File: src/rtl/uart_rx_fifo_if.sv
// rtl/uart_rx_fifo_if.sv - serial-in / byte-FIFO-out signal bundle for uart_rx_fifo
interface uart_rx_fifo_if #(
  parameter int DEPTH = 16
) ();
  localparam int AW = $clog2(DEPTH);

  logic          rx_i;
  logic          pop_i;
  logic          clr_err_i;
  logic [7:0]    data_out_o;
  logic          empty_o;
  logic          full_o;
  logic [AW:0]   count_o;
  logic          frame_err_o;
  logic          overrun_o;
  logic          parity_err_o;

  modport master (
    output rx_i, pop_i, clr_err_i,
    input  data_out_o, empty_o, full_o, count_o, frame_err_o, overrun_o, parity_err_o
  );

  modport slave (
    input  rx_i, pop_i, clr_err_i,
    output data_out_o, empty_o, full_o, count_o, frame_err_o, overrun_o, parity_err_o
  );
endinterface

File: src/rtl/uart_rx_fifo.sv
// rtl/uart_rx_fifo.sv - 16x oversampled UART receiver feeding a first-word-fall-through byte FIFO
// UART_RX_PARITY_EN selects an 8E1 frame with a sticky parity_err; default build is 8N1.
module uart_rx_fifo #(
  parameter int CLK_HZ = 50_000_000,
  parameter int BAUD   = 115200,
  parameter int DEPTH  = 16
) (
  input  logic          clk_i,
  input  logic          rst_ni,
  uart_rx_fifo_if.slave bus
);
  localparam int DIV = CLK_HZ / (BAUD * 16);
  localparam int TW  = $clog2(DIV);
  localparam int AW  = $clog2(DEPTH);
  localparam int CW  = AW + 1;

  typedef enum logic [2:0] {
    S_IDLE,
    S_START,
    S_DATA,
`ifdef UART_RX_PARITY_EN
    S_PARITY,
`endif
    S_STOP
  } state_e;

  logic          rx_meta_q, rx_sync_q;
  logic [TW-1:0] tick_cnt_q, tick_cnt_d;
  logic          tick;
  state_e        state_q, state_d;
  logic [3:0]    s_q, s_d;
  logic [2:0]    idx_q, idx_d;
  logic [7:0]    shift_q, shift_d;
  logic          stop_sample, push_req, frame_set;
`ifdef UART_RX_PARITY_EN
  logic          par_bad_q, par_bad_d, parity_set, parity_err_q, parity_err_d;
`endif

  logic [7:0]    mem [DEPTH];
  logic [AW-1:0] wr_ptr_q, wr_ptr_d, rd_ptr_q, rd_ptr_d;
  logic [CW-1:0] count_q, count_d;
  logic          frame_err_q, frame_err_d, overrun_q, overrun_d;
  logic          empty, full, do_push, do_pop;

  // Tick counter is held at zero while idle so sampling phases line up with the start edge.
  always_comb begin
    tick = (tick_cnt_q == TW'(DIV - 1));
    if (state_q == S_IDLE || tick) tick_cnt_d = '0;
    else                           tick_cnt_d = tick_cnt_q + TW'(1);
  end

  always_ff @(posedge clk_i or negedge rst_ni) begin
    if (!rst_ni) begin
      rx_meta_q  <= 1'b1;
      rx_sync_q  <= 1'b1;
      tick_cnt_q <= '0;
      state_q    <= S_IDLE;
      s_q        <= '0;
      idx_q      <= '0;
      shift_q    <= '0;
`ifdef UART_RX_PARITY_EN
      par_bad_q  <= 1'b0;
`endif
    end else begin
      rx_meta_q  <= bus.rx_i;
      rx_sync_q  <= rx_meta_q;
      tick_cnt_q <= tick_cnt_d;
      state_q    <= state_d;
      s_q        <= s_d;
      idx_q      <= idx_d;
      shift_q    <= shift_d;
`ifdef UART_RX_PARITY_EN
      par_bad_q  <= par_bad_d;
`endif
    end
  end

  always_comb begin
    state_d = state_q;
    s_d     = s_q;
    idx_d   = idx_q;
    shift_d = shift_q;
`ifdef UART_RX_PARITY_EN
    par_bad_d = par_bad_q;
`endif
    case (state_q)
      S_IDLE: begin
        s_d = '0;
        if (!rx_sync_q) state_d = S_START;
      end
      S_START: if (tick) begin
        if (s_q == 4'd7) begin
          s_d     = '0;
          idx_d   = '0;
          state_d = rx_sync_q ? S_IDLE : S_DATA;
`ifdef UART_RX_PARITY_EN
          par_bad_d = 1'b0;
`endif
        end else begin
          s_d = s_q + 4'd1;
        end
      end
      S_DATA: if (tick) begin
        s_d = s_q + 4'd1;
        if (s_q == 4'd15) begin
          shift_d = {rx_sync_q, shift_q[7:1]};
          idx_d   = idx_q + 3'd1;
`ifdef UART_RX_PARITY_EN
          if (idx_q == 3'd7) state_d = S_PARITY;
`else
          if (idx_q == 3'd7) state_d = S_STOP;
`endif
        end
      end
`ifdef UART_RX_PARITY_EN
      S_PARITY: if (tick) begin
        s_d = s_q + 4'd1;
        if (s_q == 4'd15) begin
          par_bad_d = ((^shift_q) != rx_sync_q);
          state_d   = S_STOP;
        end
      end
`endif
      S_STOP: if (tick) begin
        s_d = s_q + 4'd1;
        // Leaving at mid-stop-bit lets the next start edge be caught without a gap.
        if (s_q == 4'd15) state_d = S_IDLE;
      end
      default: state_d = S_IDLE;
    endcase
  end

  always_comb begin
    stop_sample = (state_q == S_STOP) && tick && (s_q == 4'd15);
    frame_set   = stop_sample && !rx_sync_q;
`ifdef UART_RX_PARITY_EN
    push_req    = stop_sample && rx_sync_q && !par_bad_q;
    parity_set  = (state_q == S_PARITY) && tick && (s_q == 4'd15) && ((^shift_q) != rx_sync_q);
`else
    push_req    = stop_sample && rx_sync_q;
`endif
  end

  assign empty   = (count_q == '0);
  assign full    = (count_q == CW'(DEPTH));
  assign do_pop  = bus.pop_i && !empty;
  // A pop in the same cycle frees the slot, so a full FIFO can still accept the byte.
  assign do_push = push_req && (!full || do_pop);

  always_comb begin
    wr_ptr_d    = do_push ? wr_ptr_q + AW'(1) : wr_ptr_q;
    rd_ptr_d    = do_pop  ? rd_ptr_q + AW'(1) : rd_ptr_q;
    count_d     = count_q;
    if (do_push && !do_pop) count_d = count_q + CW'(1);
    if (do_pop && !do_push) count_d = count_q - CW'(1);
    frame_err_d = frame_set || (frame_err_q && !bus.clr_err_i);
    overrun_d   = (push_req && full && !do_pop) || (overrun_q && !bus.clr_err_i);
`ifdef UART_RX_PARITY_EN
    parity_err_d = parity_set || (parity_err_q && !bus.clr_err_i);
`endif
  end

  always_ff @(posedge clk_i) begin
    if (do_push) mem[wr_ptr_q] <= shift_q;
  end

  always_ff @(posedge clk_i or negedge rst_ni) begin
    if (!rst_ni) begin
      wr_ptr_q     <= '0;
      rd_ptr_q     <= '0;
      count_q      <= '0;
      frame_err_q  <= 1'b0;
      overrun_q    <= 1'b0;
`ifdef UART_RX_PARITY_EN
      parity_err_q <= 1'b0;
`endif
    end else begin
      wr_ptr_q     <= wr_ptr_d;
      rd_ptr_q     <= rd_ptr_d;
      count_q      <= count_d;
      frame_err_q  <= frame_err_d;
      overrun_q    <= overrun_d;
`ifdef UART_RX_PARITY_EN
      parity_err_q <= parity_err_d;
`endif
    end
  end

  assign bus.data_out_o  = empty ? 8'h00 : mem[rd_ptr_q];
  assign bus.empty_o     = empty;
  assign bus.full_o      = full;
  assign bus.count_o     = count_q;
  assign bus.frame_err_o = frame_err_q;
  assign bus.overrun_o   = overrun_q;
`ifdef UART_RX_PARITY_EN
  assign bus.parity_err_o = parity_err_q;
`else
  assign bus.parity_err_o = 1'b0;
`endif
endmodule

File: src/flat_wrapper.sv
// flat-port wrapper written by rule: the top's interface ports become plain ports
module uart_rx_fifo_flat 
#(
  parameter int CLK_HZ = 50_000_000,
  parameter int BAUD   = 115200,
  parameter int DEPTH  = 16
)
  (clk_i, rst_ni, bus_rx_i, bus_pop_i, bus_clr_err_i, bus_data_out_o, bus_empty_o, bus_full_o, bus_count_o, bus_frame_err_o, bus_overrun_o, bus_parity_err_o);
  uart_rx_fifo_if #(.DEPTH(DEPTH)) bus_i ();
  input  logic clk_i;
  input  logic rst_ni;
  input wire logic [$bits(bus_i.rx_i)-1:0] bus_rx_i;
  input wire logic [$bits(bus_i.pop_i)-1:0] bus_pop_i;
  input wire logic [$bits(bus_i.clr_err_i)-1:0] bus_clr_err_i;
  output wire logic [$bits(bus_i.data_out_o)-1:0] bus_data_out_o;
  output wire logic [$bits(bus_i.empty_o)-1:0] bus_empty_o;
  output wire logic [$bits(bus_i.full_o)-1:0] bus_full_o;
  output wire logic [$bits(bus_i.count_o)-1:0] bus_count_o;
  output wire logic [$bits(bus_i.frame_err_o)-1:0] bus_frame_err_o;
  output wire logic [$bits(bus_i.overrun_o)-1:0] bus_overrun_o;
  output wire logic [$bits(bus_i.parity_err_o)-1:0] bus_parity_err_o;
  assign bus_i.rx_i = bus_rx_i;
  assign bus_i.pop_i = bus_pop_i;
  assign bus_i.clr_err_i = bus_clr_err_i;
  assign bus_data_out_o = bus_i.data_out_o;
  assign bus_empty_o = bus_i.empty_o;
  assign bus_full_o = bus_i.full_o;
  assign bus_count_o = bus_i.count_o;
  assign bus_frame_err_o = bus_i.frame_err_o;
  assign bus_overrun_o = bus_i.overrun_o;
  assign bus_parity_err_o = bus_i.parity_err_o;
  uart_rx_fifo #(.CLK_HZ(CLK_HZ), .BAUD(BAUD), .DEPTH(DEPTH)) u_core (.clk_i(clk_i), .rst_ni(rst_ni), .bus(bus_i));
endmodule
File: config.mk
export PLATFORM = ihp-sg13g2
export DESIGN_NAME = uart_rx_fifo_flat
export DESIGN_NICKNAME = d
export VERILOG_FILES = /design/src/rtl/uart_rx_fifo_if.sv /design/src/rtl/uart_rx_fifo.sv /design/src/flat_wrapper.sv
export SDC_FILE = /design/constraint.sdc
export NUM_CORES = 1
export LEC_CHECK = 0
export ABC_AREA = 1
export BUFFER_PORTS_ARGS = -buffer_cell sg13g2_buf_2
export CORE_AREA = 20 20 201 204
export CTS_BUF_LIST = sg13g2_buf_16
export DETAILED_ROUTE_END_ITERATION = 12
export DIE_AREA = 0 0 221 224
export GPL_TIMING_DRIVEN = 0
export PLACE_DENSITY = 0.7
export SETUP_SLACK_MARGIN = 0.02
export SYNTH_ARGS = -nofsm -noshare
export SYNTH_HDL_FRONTEND = slang
export SYNTH_SLANG_ARGS = --single-unit
File: constraint.sdc
create_clock -name clk_i -period 3.4 [get_ports clk_i]
set_clock_uncertainty 0.1 [all_clocks]
set_input_delay 0.17 -clock clk_i [delete_from_list [all_inputs] [get_ports clk_i]]
set_output_delay 0.17 -clock clk_i [all_outputs]
set_load 0.01 [all_outputs]
==> results of run 1 <==
-- power by group through the flow --
stage / logic [mW] / clock network (mW) / registers, mW
after floorplan: 0.664 / 0 / 2.83
after global placement: 1.05 / 0 / 2.83
after detailed placement: 1.15 / 0 / 2.84
after CTS: 1.15 / 2.87 / 2.82
after global routing: 1.29 / 2.97 / 2.83
final: 1.16 / 2.86 / 2.82
-- how the worst max path moves through the flow --
stage,cells past startpoint,endpoint,start
floorplan,12,u_core.mem[7][7],u_core.tick_cnt_q[0]
global placement,11,u_core.mem[14][6],u_core.tick_cnt_q[3]
detailed placement,11,u_core.mem[7][7],u_core.s_q[0]
CTS,10,bus_data_out_o[7],u_core.rd_ptr_q[0]
global route,10,bus_data_out_o[6],u_core.rd_ptr_q[0]
finish,10,bus_data_out_o[7],u_core.rd_ptr_q[0]
-- worst max-delay path, cell delays in order (launching register included) --
cell and delay (ns):
dfrbpq_1 0.16, buf_1 0.08, buf_1 0.17, nor2_1 0.23
buf_1 0.18, buf_1 0.25, a21oi_1 0.11, nand3_1 0.06
nand3_1 0.18, a21oi_1 0.14, buf_2 0.11
-- registers in the layout, summed over array words and instances (netlist names) --
register	flops
u_core.bus.count_o	5
u_core.bus.frame_err_o	1
u_core.bus.overrun_o	1
u_core.idx_q	3
u_core.mem	128
u_core.rd_ptr_q	4
u_core.rx_meta_q	1
u_core.rx_sync_q	1
u_core.s_q	4
u_core.shift_q	8
u_core.state_q	2
u_core.tick_cnt_q	5
u_core.wr_ptr_q	4
-- layer usage --
metal | vias to the layer above | share of wire [%]
Metal3 | 243 | 43
Metal5 | - | 0.078
Metal2 | 3188 | 51
Metal4 | 2 | 6.3
Metal1 | 3479 | -
-- final cells by class --
type / instances / area share, %
clock buffer: 49 / 12.12
buffer: 65 / 4.186
timing repair buffer: 79 / 3.434
multi-input combinational: 611 / 28.85
tie: 129 / 5.107
clock inverter: 7 / 0.2078
sequential: 167 / 44.63
inverter: 48 / 1.465
-- kinds of logic after synthesis --
family                 Yosys count
XOR/XNOR                        10
AND/OR/NAND/NOR                397
flip-flops                     167
buffers and inverters          113
AO/OA/AOI/OAI                  204
other                            2
-- cells in the final DEF (no fill, tap or decap), types with 2 or more instances in the layout --
| master | count |
|---|---|
| nand2_1 | 181 |
| buf_2 | 25 |
| tiehi | 128 |
| buf_4 | 21 |
| buf_16 | 50 |
| dfrbpq_1 | 167 |
| nand4_1 | 3 |
| nand2_2 | 6 |
| buf_8 | 6 |
| nand3_1 | 95 |
| o21ai_1 | 146 |
| nor2b_1 | 6 |
| nor2_2 | 3 |
| inv_1 | 53 |
| dlygate4sd3_1 | 2 |
| buf_1 | 89 |
| nor3_1 | 6 |
| nand2b_1 | 66 |
| nor3_2 | 2 |
| xnor2_1 | 9 |
| nor2_1 | 26 |
| a22oi_1 | 11 |
| a21oi_1 | 46 |
-- what timing repair did --
action / in CTS / in global routing
gates resized for setup: 0 / 0
hold buffers: 2 / 0
hold endpoints to repair: 3 / 0
==> flow_summary.ini, run 1 <==
[clock_tree]
longest_clk_path_bufs = 3
cts_tree = done
htree_num_levels = 5
postCtsSetupBuffers = 0
clock_sink_count = 167
clkSlewWorstSetupHoldPaths_ns = 0.02
ctsRootBufferMaster = buf_16
tritoncts.num_buffers = 49
insertion_delay_ns = 0.29

[layout]
final_core_util_pct = 57.18
final-seq-area_um2 = 8181
drive_above_1_share_pct = 9.957
final_design_area_no_fill_um2 = 18330
area_delta_synth_final_pct = 26.25
n_antenna_cell = 0
final_cells = 1155
multiInputGateArea_um2 = 5289
layout.filler_cells = 1696
num-nets-final = 1155

[floorplan]
design.die.area_um2 = 49500
floorplan.die.height_um = 224
die-width_um = 221
well_tap_count = 0
fp-row-count = 47
io-pin-count = 23
initial_core_util_pct = 45.29
placeableCoreArea_um2 = 32060

[drt]
post_drt_wl_per_cell_um = 27.64
drt_first_iter_violations = 430
drt.antenna.violating_nets = 0
wl_metal3_mm = 13.61
wl_metal2_mm = 16.27
drt_first_pass_iters = 5
route.vias.total = 6912
route.metal4.wl_mm = 2.018
wirelength_mm = 31.93
post_drt_via_cell_ratio = 5.984
post-route-drc-count = 0

[place]
placed_cells_incl_taps = 1097
hpwl_detailed_mm = 23.89
preCtsSetupSlack_ns = 1.353
gpl.final_weighted_congestion = 0.4714
placement.io_buffers = 21
place_area_um2 = 16040

[flow_run]
drv.max_cap_violation_count = 0

[power_and_ir_drop]
p_leak_nw = 979.7
final_total_pwr_mw = 6.841
intPower_mw = 5.246
power-per-cell-area_nw_per_um2 = 373.2
power_frac_seq_pct = 41.2
portion_of_total_power_attributed_to_combinational_logic_pct = 17.0
switchingPower_mw = 1.595
netSwitchingFraction_pct = 23.31
p_clk_share_pct = 41.8
power.ir.vdd_worst_v = 0.007996

[sta]
finalSetupViolCount = 0
tightestPinTransition_ns = 0.3732
post_route_setup_slack_ns = 1.161
achievable-frequency_mhz = 446.6
max_slew_margin_pct = 85.12
final.hold.worst_slack_ns = 0.02339
period_share_pct = 65.86
grt_setup_unrepaired = no
report.final.slew_viol_count = 0
period_needed_ns = 2.239
hold_viol_final = 0
final.setup.tns_ns = 0
fanout_violations = 1

[logic_synthesis]
postSynth.topFlopCell = dfrbpq_1
synth_seq_cells = 167
syn_area_um2 = 14520
synth_compound_area_share_pct = 12.92
ys_seq_area_share_pct = 56.34
post-synth-top-count-cell = nand2_1
synthMuxAreaShare_pct = 0
synthDominantCellAreaShare_pct = 56.34
synth_xor_area_share_pct = 0.9997
yosysTopAreaCell = dfrbpq_1
syn-instance-count = 893
synth_cell_type_count = 30
ys_top_cells_by_area = dfrbpq_1 56%, o21ai_1 9.1%, nand2_1 9.0%, nand3_1 5.9%, nand2b_1 4.1%
synth_simple_gate_area_share_pct = 22.50
synth.yosys.warnings = 1
synth.top_cells.by_count = 181 x nand2_1, 167 x dfrbpq_1, 146 x o21ai_1
postSynthAreaPerCell_um2 = 16.26
main_combinational_cell_family_by_area_after_synthesis = simple AND/OR/NAND/NOR gates

[global_routing]
grt_first_pass_wirelength_mm = 48.26
top_usage_layer = Metal2
number_of_global_route_vias_before_repair = 6731
grt_util_metal2_pct = 21.62
grt_overflow = 0
globalRouteTotalUtil_pct = 8.673
metal3_layer_usage_reported_by_global_route_pct = 13.49
grt_use_metal4_pct = 0.4199
number_of_antenna_violations_at_the_first_check_in_global_routing = 0
grt_start_max_net_pins = 17

[worst_setup_path]
critical_path_class = reg2out
crit_path_max_fanout = 8
cp.required_ns = 3.13
critPathLaunchType = register
slack_of_the_worst_reg_to_reg_path_ns = 1.26
worstReg2RegStart = u_core.tick_cnt_q[0]
crit-reg2reg-capture = u_core.mem[14][2]
crit_arrival_ns = 1.97
worst_r2r_path_depth = 12
worstSetupEndpointType = output pin

[outcome]
violations = fanout limit
outcome = finished with violations

[hold_path]
timing.hold.worst.class = in2async
Power figures use the tool's default switching activity.
==> run 2, diff against run 1 <==
Settings changed: ABC_AREA 1 to 0, CORE_AREA 20 20 201 204 to 20 20 200 203, DIE_AREA 0 0 221 224 to 0 0 220 223.
Clock period 3.4 ns to 2.3 ns, I/O delays scaled along.
==> run 2 against run 1 <==
  * The flow still finishes with violations (fanout limit)
  * Final cell count is 30% lower
  * Sequential power increased by 49%
  * Synthesized cell count decreased by 37%
  * First-iteration DRC count is 55% lower
  * Hold slack better by 0.067 ns
  * Area after synthesis fell by 0.81%
  * Final area decreased by 1.4%
  * Combinational power up 28%
  * Critical endpoint is now bus_data_out_o[0]
  * Count of clock-buffer cells in the layout did not move
  * Sequential share of layout area grew 0.62 points
==> flow_summary.ini, run 2 <==
[outcome]
outcome = finished with violations
violations = fanout limit

[logic_synthesis]
synth.top_cells.by_count = 167 x dfrbpq_1, 136 x mux2_1, 40 x mux4_1
yosysTopAreaCell = dfrbpq_1
syn_area_um2 = 14400
synthMuxAreaShare_pct = 27.71
syn-instance-count = 563
postSynthAreaPerCell_um2 = 25.58
synth_compound_area_share_pct = 1.675
synthDominantCellAreaShare_pct = 56.80
ys_top_cells_by_area = dfrbpq_1 57%, mux2_1 17%, mux4_1 11%, buf_1 1.7%, buf_4 1.5%
post-synth-top-count-cell = dfrbpq_1
main_combinational_cell_family_by_area_after_synthesis = multiplexers
synth.yosys.warnings = 1
synth_cell_type_count = 36
synth_xor_area_share_pct = 2.016
ys_seq_area_share_pct = 56.80
synth_seq_cells = 167
postSynth.topFlopCell = dfrbpq_1
synth_simple_gate_area_share_pct = 7.244

[power_and_ir_drop]
portion_of_total_power_attributed_to_combinational_logic_pct = 15.0
netSwitchingFraction_pct = 17.84
p_clk_share_pct = 42.7
intPower_mw = 8.132
power-per-cell-area_nw_per_um2 = 547.5
power_frac_seq_pct = 42.3
switchingPower_mw = 1.766
p_leak_nw = 1008
power.ir.vdd_worst_v = 0.007237

[layout]
largest_register_ffs = 128
layout_common_cells = 167 x dfrbpq_1, 136 x mux2_1, 128 x tiehi, 67 x buf_1, 49 x buf_16
layout_top_registers = u_core.mem x128, u_core.shift_q x8
drive_above_1_share_pct = 13.29
layout_commonest_cell = dfrbpq_1
num-nets-final = 805
final_core_util_pct = 56.69
register_ranked_first_by_flip_flop_count = u_core.mem
area_delta_synth_final_pct = 25.54
n_antenna_cell = 0

[sta]
achievable-frequency_mhz = 471.2
fanout_violations = 1
grt_setup_unrepaired = no
report.final.slew_viol_count = 0
period_needed_ns = 2.122
finalSetupViolCount = 0
hold_viol_final = 0
post_route_setup_slack_ns = 0.1778
period_share_pct = 92.27
max_slew_margin_pct = 82.80
final.hold.worst_slack_ns = 0.09016
final.setup.tns_ns = 0
tightestPinTransition_ns = 0.4312

[worst_setup_path]
crit_arrival_ns = 1.91
cp.required_ns = 2.09
worstSetupEndpointType = output pin
crit_path_max_fanout = 8
slack_of_the_worst_reg_to_reg_path_ns = 0.50
crit_start = u_core.rd_ptr_q[0]
critPathLaunchType = register
worstReg2RegStart = u_core.tick_cnt_q[1]
crit-reg2reg-capture = u_core.mem[15][7]
setup.worst_path.end = bus_data_out_o[0]
critical_path_class = reg2out
worst_r2r_path_depth = 8

[global_routing]
number_of_global_route_vias_before_repair = 5390
globalRouteTotalUtil_pct = 7.328
number_of_antenna_violations_at_the_first_check_in_global_routing = 0
grt_first_pass_wirelength_mm = 39.94
grt_overflow = 0
grt_start_max_net_pins = 17

[drt]
post-route-drc-count = 0
wirelength_mm = 26.09
wl_metal2_mm = 14.39
post_drt_via_cell_ratio = 6.035
wl_metal3_mm = 11.56
post_drt_wl_per_cell_um = 32.41
drt_first_pass_iters = 4
route.vias.total = 4858
drt_first_iter_violations = 193
route.metal4.wl_um = 136
drt.antenna.violating_nets = 0

[place]
preCtsSetupSlack_ns = 0.3844
hpwl_detailed_mm = 19.31
placement.io_buffers = 20
gpl.final_weighted_congestion = 0.4816

[floorplan]
floorplan.die.height_um = 223
fp-row-count = 47
placeableCoreArea_um2 = 31890
die-width_um = 220
design.die.area_um2 = 49060
io-pin-count = 23
initial_core_util_pct = 45.16
well_tap_count = 0

[clock_tree]
cts_tree = done
clkSlewWorstSetupHoldPaths_ns = 0.02
clock_sink_count = 167
htree_num_levels = 5
postCtsSetupBuffers = 0
longest_clk_path_bufs = 3
ctsRootBufferMaster = buf_16
tritoncts.num_buffers = 49
insertion_delay_ns = 0.29

[flow_run]
drv.max_cap_violation_count = 0

[hold_path]
timing.hold.worst.class = reg2reg
[run 2: cell count changes after synthesis, moves of 6 or more]
cell,change
a21oi_1,-37
a22oi_1,-9
and2_1,+12
buf_4,-6
inv_1,-37
mux2_1,+136
mux4_1,+40
nand2_1,-157
nand2_2,-6
nand2b_1,-64
nand3_1,-83
nor2_1,-9
o21ai_1,-137
[run 2: what timing repair did]
action / 4_1_cts / 5_1_grt
endpoints found under the setup margin: 0 / 2
hold endpoints to repair: 5 / 0
gates resized for setup: 0 / 2
hold buffers: 3 / 0
[run 2: cells by family (layout without fill, tap and decap cells)]
logic type,count (synthesis),in the layout
flops,167,167
simple gates,107,107
other cells,2,129
buf+inv,67,182
xor+xnor,20,20
mux,176,176
compound gates,24,24
[run 2: how the worst min path moves through the flow]
stage                      from                 to  slack, ns  cells after the start
2_1_floorplan          bus_rx_i   u_core.rx_meta_q       0.07                      1
6_report       u_core.rx_meta_q   u_core.rx_sync_q       0.09                      0
4_1_cts        u_core.rx_meta_q   u_core.rx_sync_q       0.09                      0
3_5_place_dp   u_core.rx_meta_q   u_core.rx_sync_q       0.09                      0
5_1_grt                  rst_ni  u_core.shift_q[4]       0.09                      2
3_3_place_gp   u_core.rx_meta_q   u_core.rx_sync_q       0.08                      0
[run 2: worst max-delay path, cell delays in order (launching register included)]
cell	delay (ns)
dfrbpq_1	0.16
buf_2	0.20
buf_2	0.19
buf_1	0.33
mux4_1	0.36
mux4_1	0.20
and2_1	0.09
buf_2	0.09
[run 2: cell type report]
class                   count  area (um2)
fillers                  1568       13810
flip-flops and latches    167        8181
multi-input cells         327        5567
clock buffers              49        2223
tie cells                 129       936.2
plain buffers              58       591.5
repair buffers             59       495.3
inverters                   9       48.99
clock inverters             7       38.10
[run 2: power groups by stage]
stage	registers [mW]	logic [mW]	clock network, mW
final	4.19	1.49	4.22
after global routing	4.20	1.56	4.37
after CTS	4.19	1.49	4.24
after detailed placement	4.22	1.49	0
after global placement	4.21	1.40	0
after floorplan	4.21	1.18	0
[run 2: per-layer routing]
layer,track usage [%],vias to the layer above,part of all wire (%)
Metal5,0,-,0
Metal4,0,0,0.52
Metal3,11.73,35,44
Metal2,18.36,2261,55
Metal1,-,2562,-
[run 2: stage by stage]
step / power [mW] / instances / area, um2
final: 9.899 / 805 / 18080
after detailed placement: 5.702 / 746 / 15770
after global routing: 10.13 / 805 / 18080
after global placement: 5.603 / 710 / 15510
after floorplan: 5.385 / 690 / 15320
after CTS: 9.926 / 805 / 18080
==> run 3, diff against run 2 <==
Settings changed: CORE_AREA 20 20 200 203 to 20 20 262 265, DIE_AREA 0 0 220 223 to 0 0 282 285, PLACE_DENSITY 0.7 to 0.46.
==> run 3 against run 2 <==
  * Count of clock-buffer cells in the layout unchanged
  * Register-to-register slack about the same
  * Core utilization down 26 points
  * Sequential share of layout area about the same
  * Sequential cell count unchanged
  * Global-route usage down 2.6 points
  * Clock power about the same
  * Wire length up 6.4%
  * Worst setup slack better by 0.022 ns
  * Largest power group unchanged
  * Sequential power about the same
  * The flow still finishes with violations (fanout limit)
  * Largest cell class unchanged
  * Critical path depth unchanged
==> flow_summary.ini, run 3 (synthesis gave the netlist of run 2 again) <==
[place]
gpl.final_weighted_congestion = 0.4841
hpwl_detailed_mm = 20.60
placement.io_buffers = 20
placed_cells_incl_taps = 747

[worst_setup_path]
worstPathBufferInverterCount = 4
critical_path.top_delay_family = buffers and inverters
crit_path_max_fanout = 8
crit_arrival_ns = 1.89
worstSetupEndpointType = output pin
crit_path_max_incr_delay_ns = 0.33
critPathLaunchType = register
critPathSlowestCell = buf_1
crit_path_cell_trace = buf_1 > buf_1 > buf_1 > mux4_1 > mux4_1 > and2_1 > buf_2
critical_path_class = reg2out
cp_common_cell = buf_1
cp.required_ns = 2.09

[power_and_ir_drop]
power.ir.vdd_worst_v = 0.009232
p_leak_nw = 2650
power-per-cell-area_nw_per_um2 = 549.9

[sta]
max_slew_margin_pct = 80.55
period_share_pct = 91.31
period_needed_ns = 2.100
achievable-frequency_mhz = 476.2
finalSetupViolCount = 0
tightestPinTransition_ns = 0.4877
report.final.slew_viol_count = 0
fanout_violations = 1
grt_setup_unrepaired = no
final.setup.tns_ns = 0
hold_viol_final = 0

[layout]
layout_common_cells = 167 x dfrbpq_1, 136 x mux2_1, 128 x tiehi, 67 x buf_1, 49 x buf_16
n_antenna_cell = 0
layout.filler_cells = 3709
layout_commonest_cell = dfrbpq_1
area_delta_synth_final_pct = 25.60
drive_above_1_share_pct = 13.40
largest_register_ffs = 128
multiInputGateArea_um2 = 5567
final_cells = 806
final-seq-area_um2 = 8181
layout_top_registers = u_core.mem x128, u_core.shift_q x8
num-nets-final = 806
register_ranked_first_by_flip_flop_count = u_core.mem

[drt]
drt_first_pass_iters = 4
wirelength_mm = 27.76
route.vias.total = 4702
drt_first_iter_violations = 125
drt.antenna.violating_nets = 0
post-route-drc-count = 0
post_drt_via_cell_ratio = 5.834
post_drt_wl_per_cell_um = 34.45

[floorplan]
die-width_um = 282
io-pin-count = 23
design.die.area_um2 = 80370
fp-row-count = 64
placeableCoreArea_um2 = 58410
initial_core_util_pct = 24.66
well_tap_count = 0
floorplan.die.height_um = 285

[global_routing]
grt_first_pass_wirelength_mm = 40.85
grt_overflow = 0
globalRouteTotalUtil_pct = 4.682
grt_start_max_net_pins = 17
number_of_global_route_vias_before_repair = 5277
number_of_antenna_violations_at_the_first_check_in_global_routing = 0

[clock_tree]
tritoncts.num_buffers = 49
htree_num_levels = 5
ctsRootBufferMaster = buf_16
insertion_delay_ns = 0.29
cts_tree = done
clkSlewWorstSetupHoldPaths_ns = 0.02
clock_sink_count = 167
longest_clk_path_bufs = 3

[flow_run]
drv.max_cap_violation_count = 0

[outcome]
violations = fanout limit
outcome = finished with violations

[hold_path]
timing.hold.worst.class = reg2reg
==> run 3: cell count changes in the layout (fill, tap and decap cells not counted), sizes merged <==
cell  before  now
buf      163  164
==> run 3: final timing paths <==
path,from,endpoint,slack [ns],depth (start not counted)
setup / recovery,u_core.rd_ptr_q[1],bus_data_out_o[3],0.20,7
hold / removal,u_core.rx_meta_q,u_core.rx_sync_q,0.09,0
setup reg to reg,u_core.tick_cnt_q[1],u_core.mem[8][5],0.49,8
hold reg to reg,u_core.rx_meta_q,u_core.rx_sync_q,0.09,0
max in group asynchronous,rst_ni,u_core.tick_cnt_q[1],1.73,3
min in group asynchronous,rst_ni,u_core.shift_q[5],0.12,2
==> run 3: layer usage <==
metal   routed length [um]  global-route usage, %  up-vias
Metal1                   -                      -     2553
Metal4                  86                      0        0
Metal2               14100                  10.59     2129
Metal3               13580                  8.342       20
Metal5                   0                      0        -
==> run 3: layout make-up <==
type                    instances  share of cell area (%)
inverters                       9                  0.2708
multi-input cells             327                   30.77
tie cells                     129                   5.176
flip-flops and latches        167                   45.23
plain buffers                  58                   3.270
clock inverters                 7                  0.2106
clock buffers                  49                   12.29
repair buffers                 60                   2.788
==> run 3: what timing repair did <==
action                     4_1_cts  5_1_grt
hold buffers                     3        0
setup endpoints to repair        6        2
resized for setup                2        1
hold endpoints to repair         5        0
cloned                           0        0
setup buffers                    0        0
==> run 3: power breakdown <==
group	switching [mW]	internal, mW
clock	1.15	3.09
sequential	0.0622	4.12
combinational	0.597	0.920
total	1.81	8.14
==> run 3: stage by stage <==
step	hold WS (ns)	worst slack, ns	cell area [um2]	power, mW	utilization, %
after floorplan	0.06584	0.8838	15320	5.385	-
after global placement	0.08502	0.5664	15510	5.661	26.55
after detailed placement	0.08422	0.3124	15770	5.746	27.01
after CTS	0.09034	0.07504	18090	10.02	30.97
after global routing	0.09424	0.06316	18090	10.22	30.97
final	0.09012	0.1999	18090	9.948	30.97
==> run 3: worst register-to-register path, stage by stage, from the launching register on <==
cell and delay [ns]:
dfrbpq_1 0.22, nand2_1 0.17, or3_1 0.18, buf_4 0.08
buf_1 0.16, nor2_1 0.10, nand4_1 0.28, buf_2 0.24
mux2_1 0.16
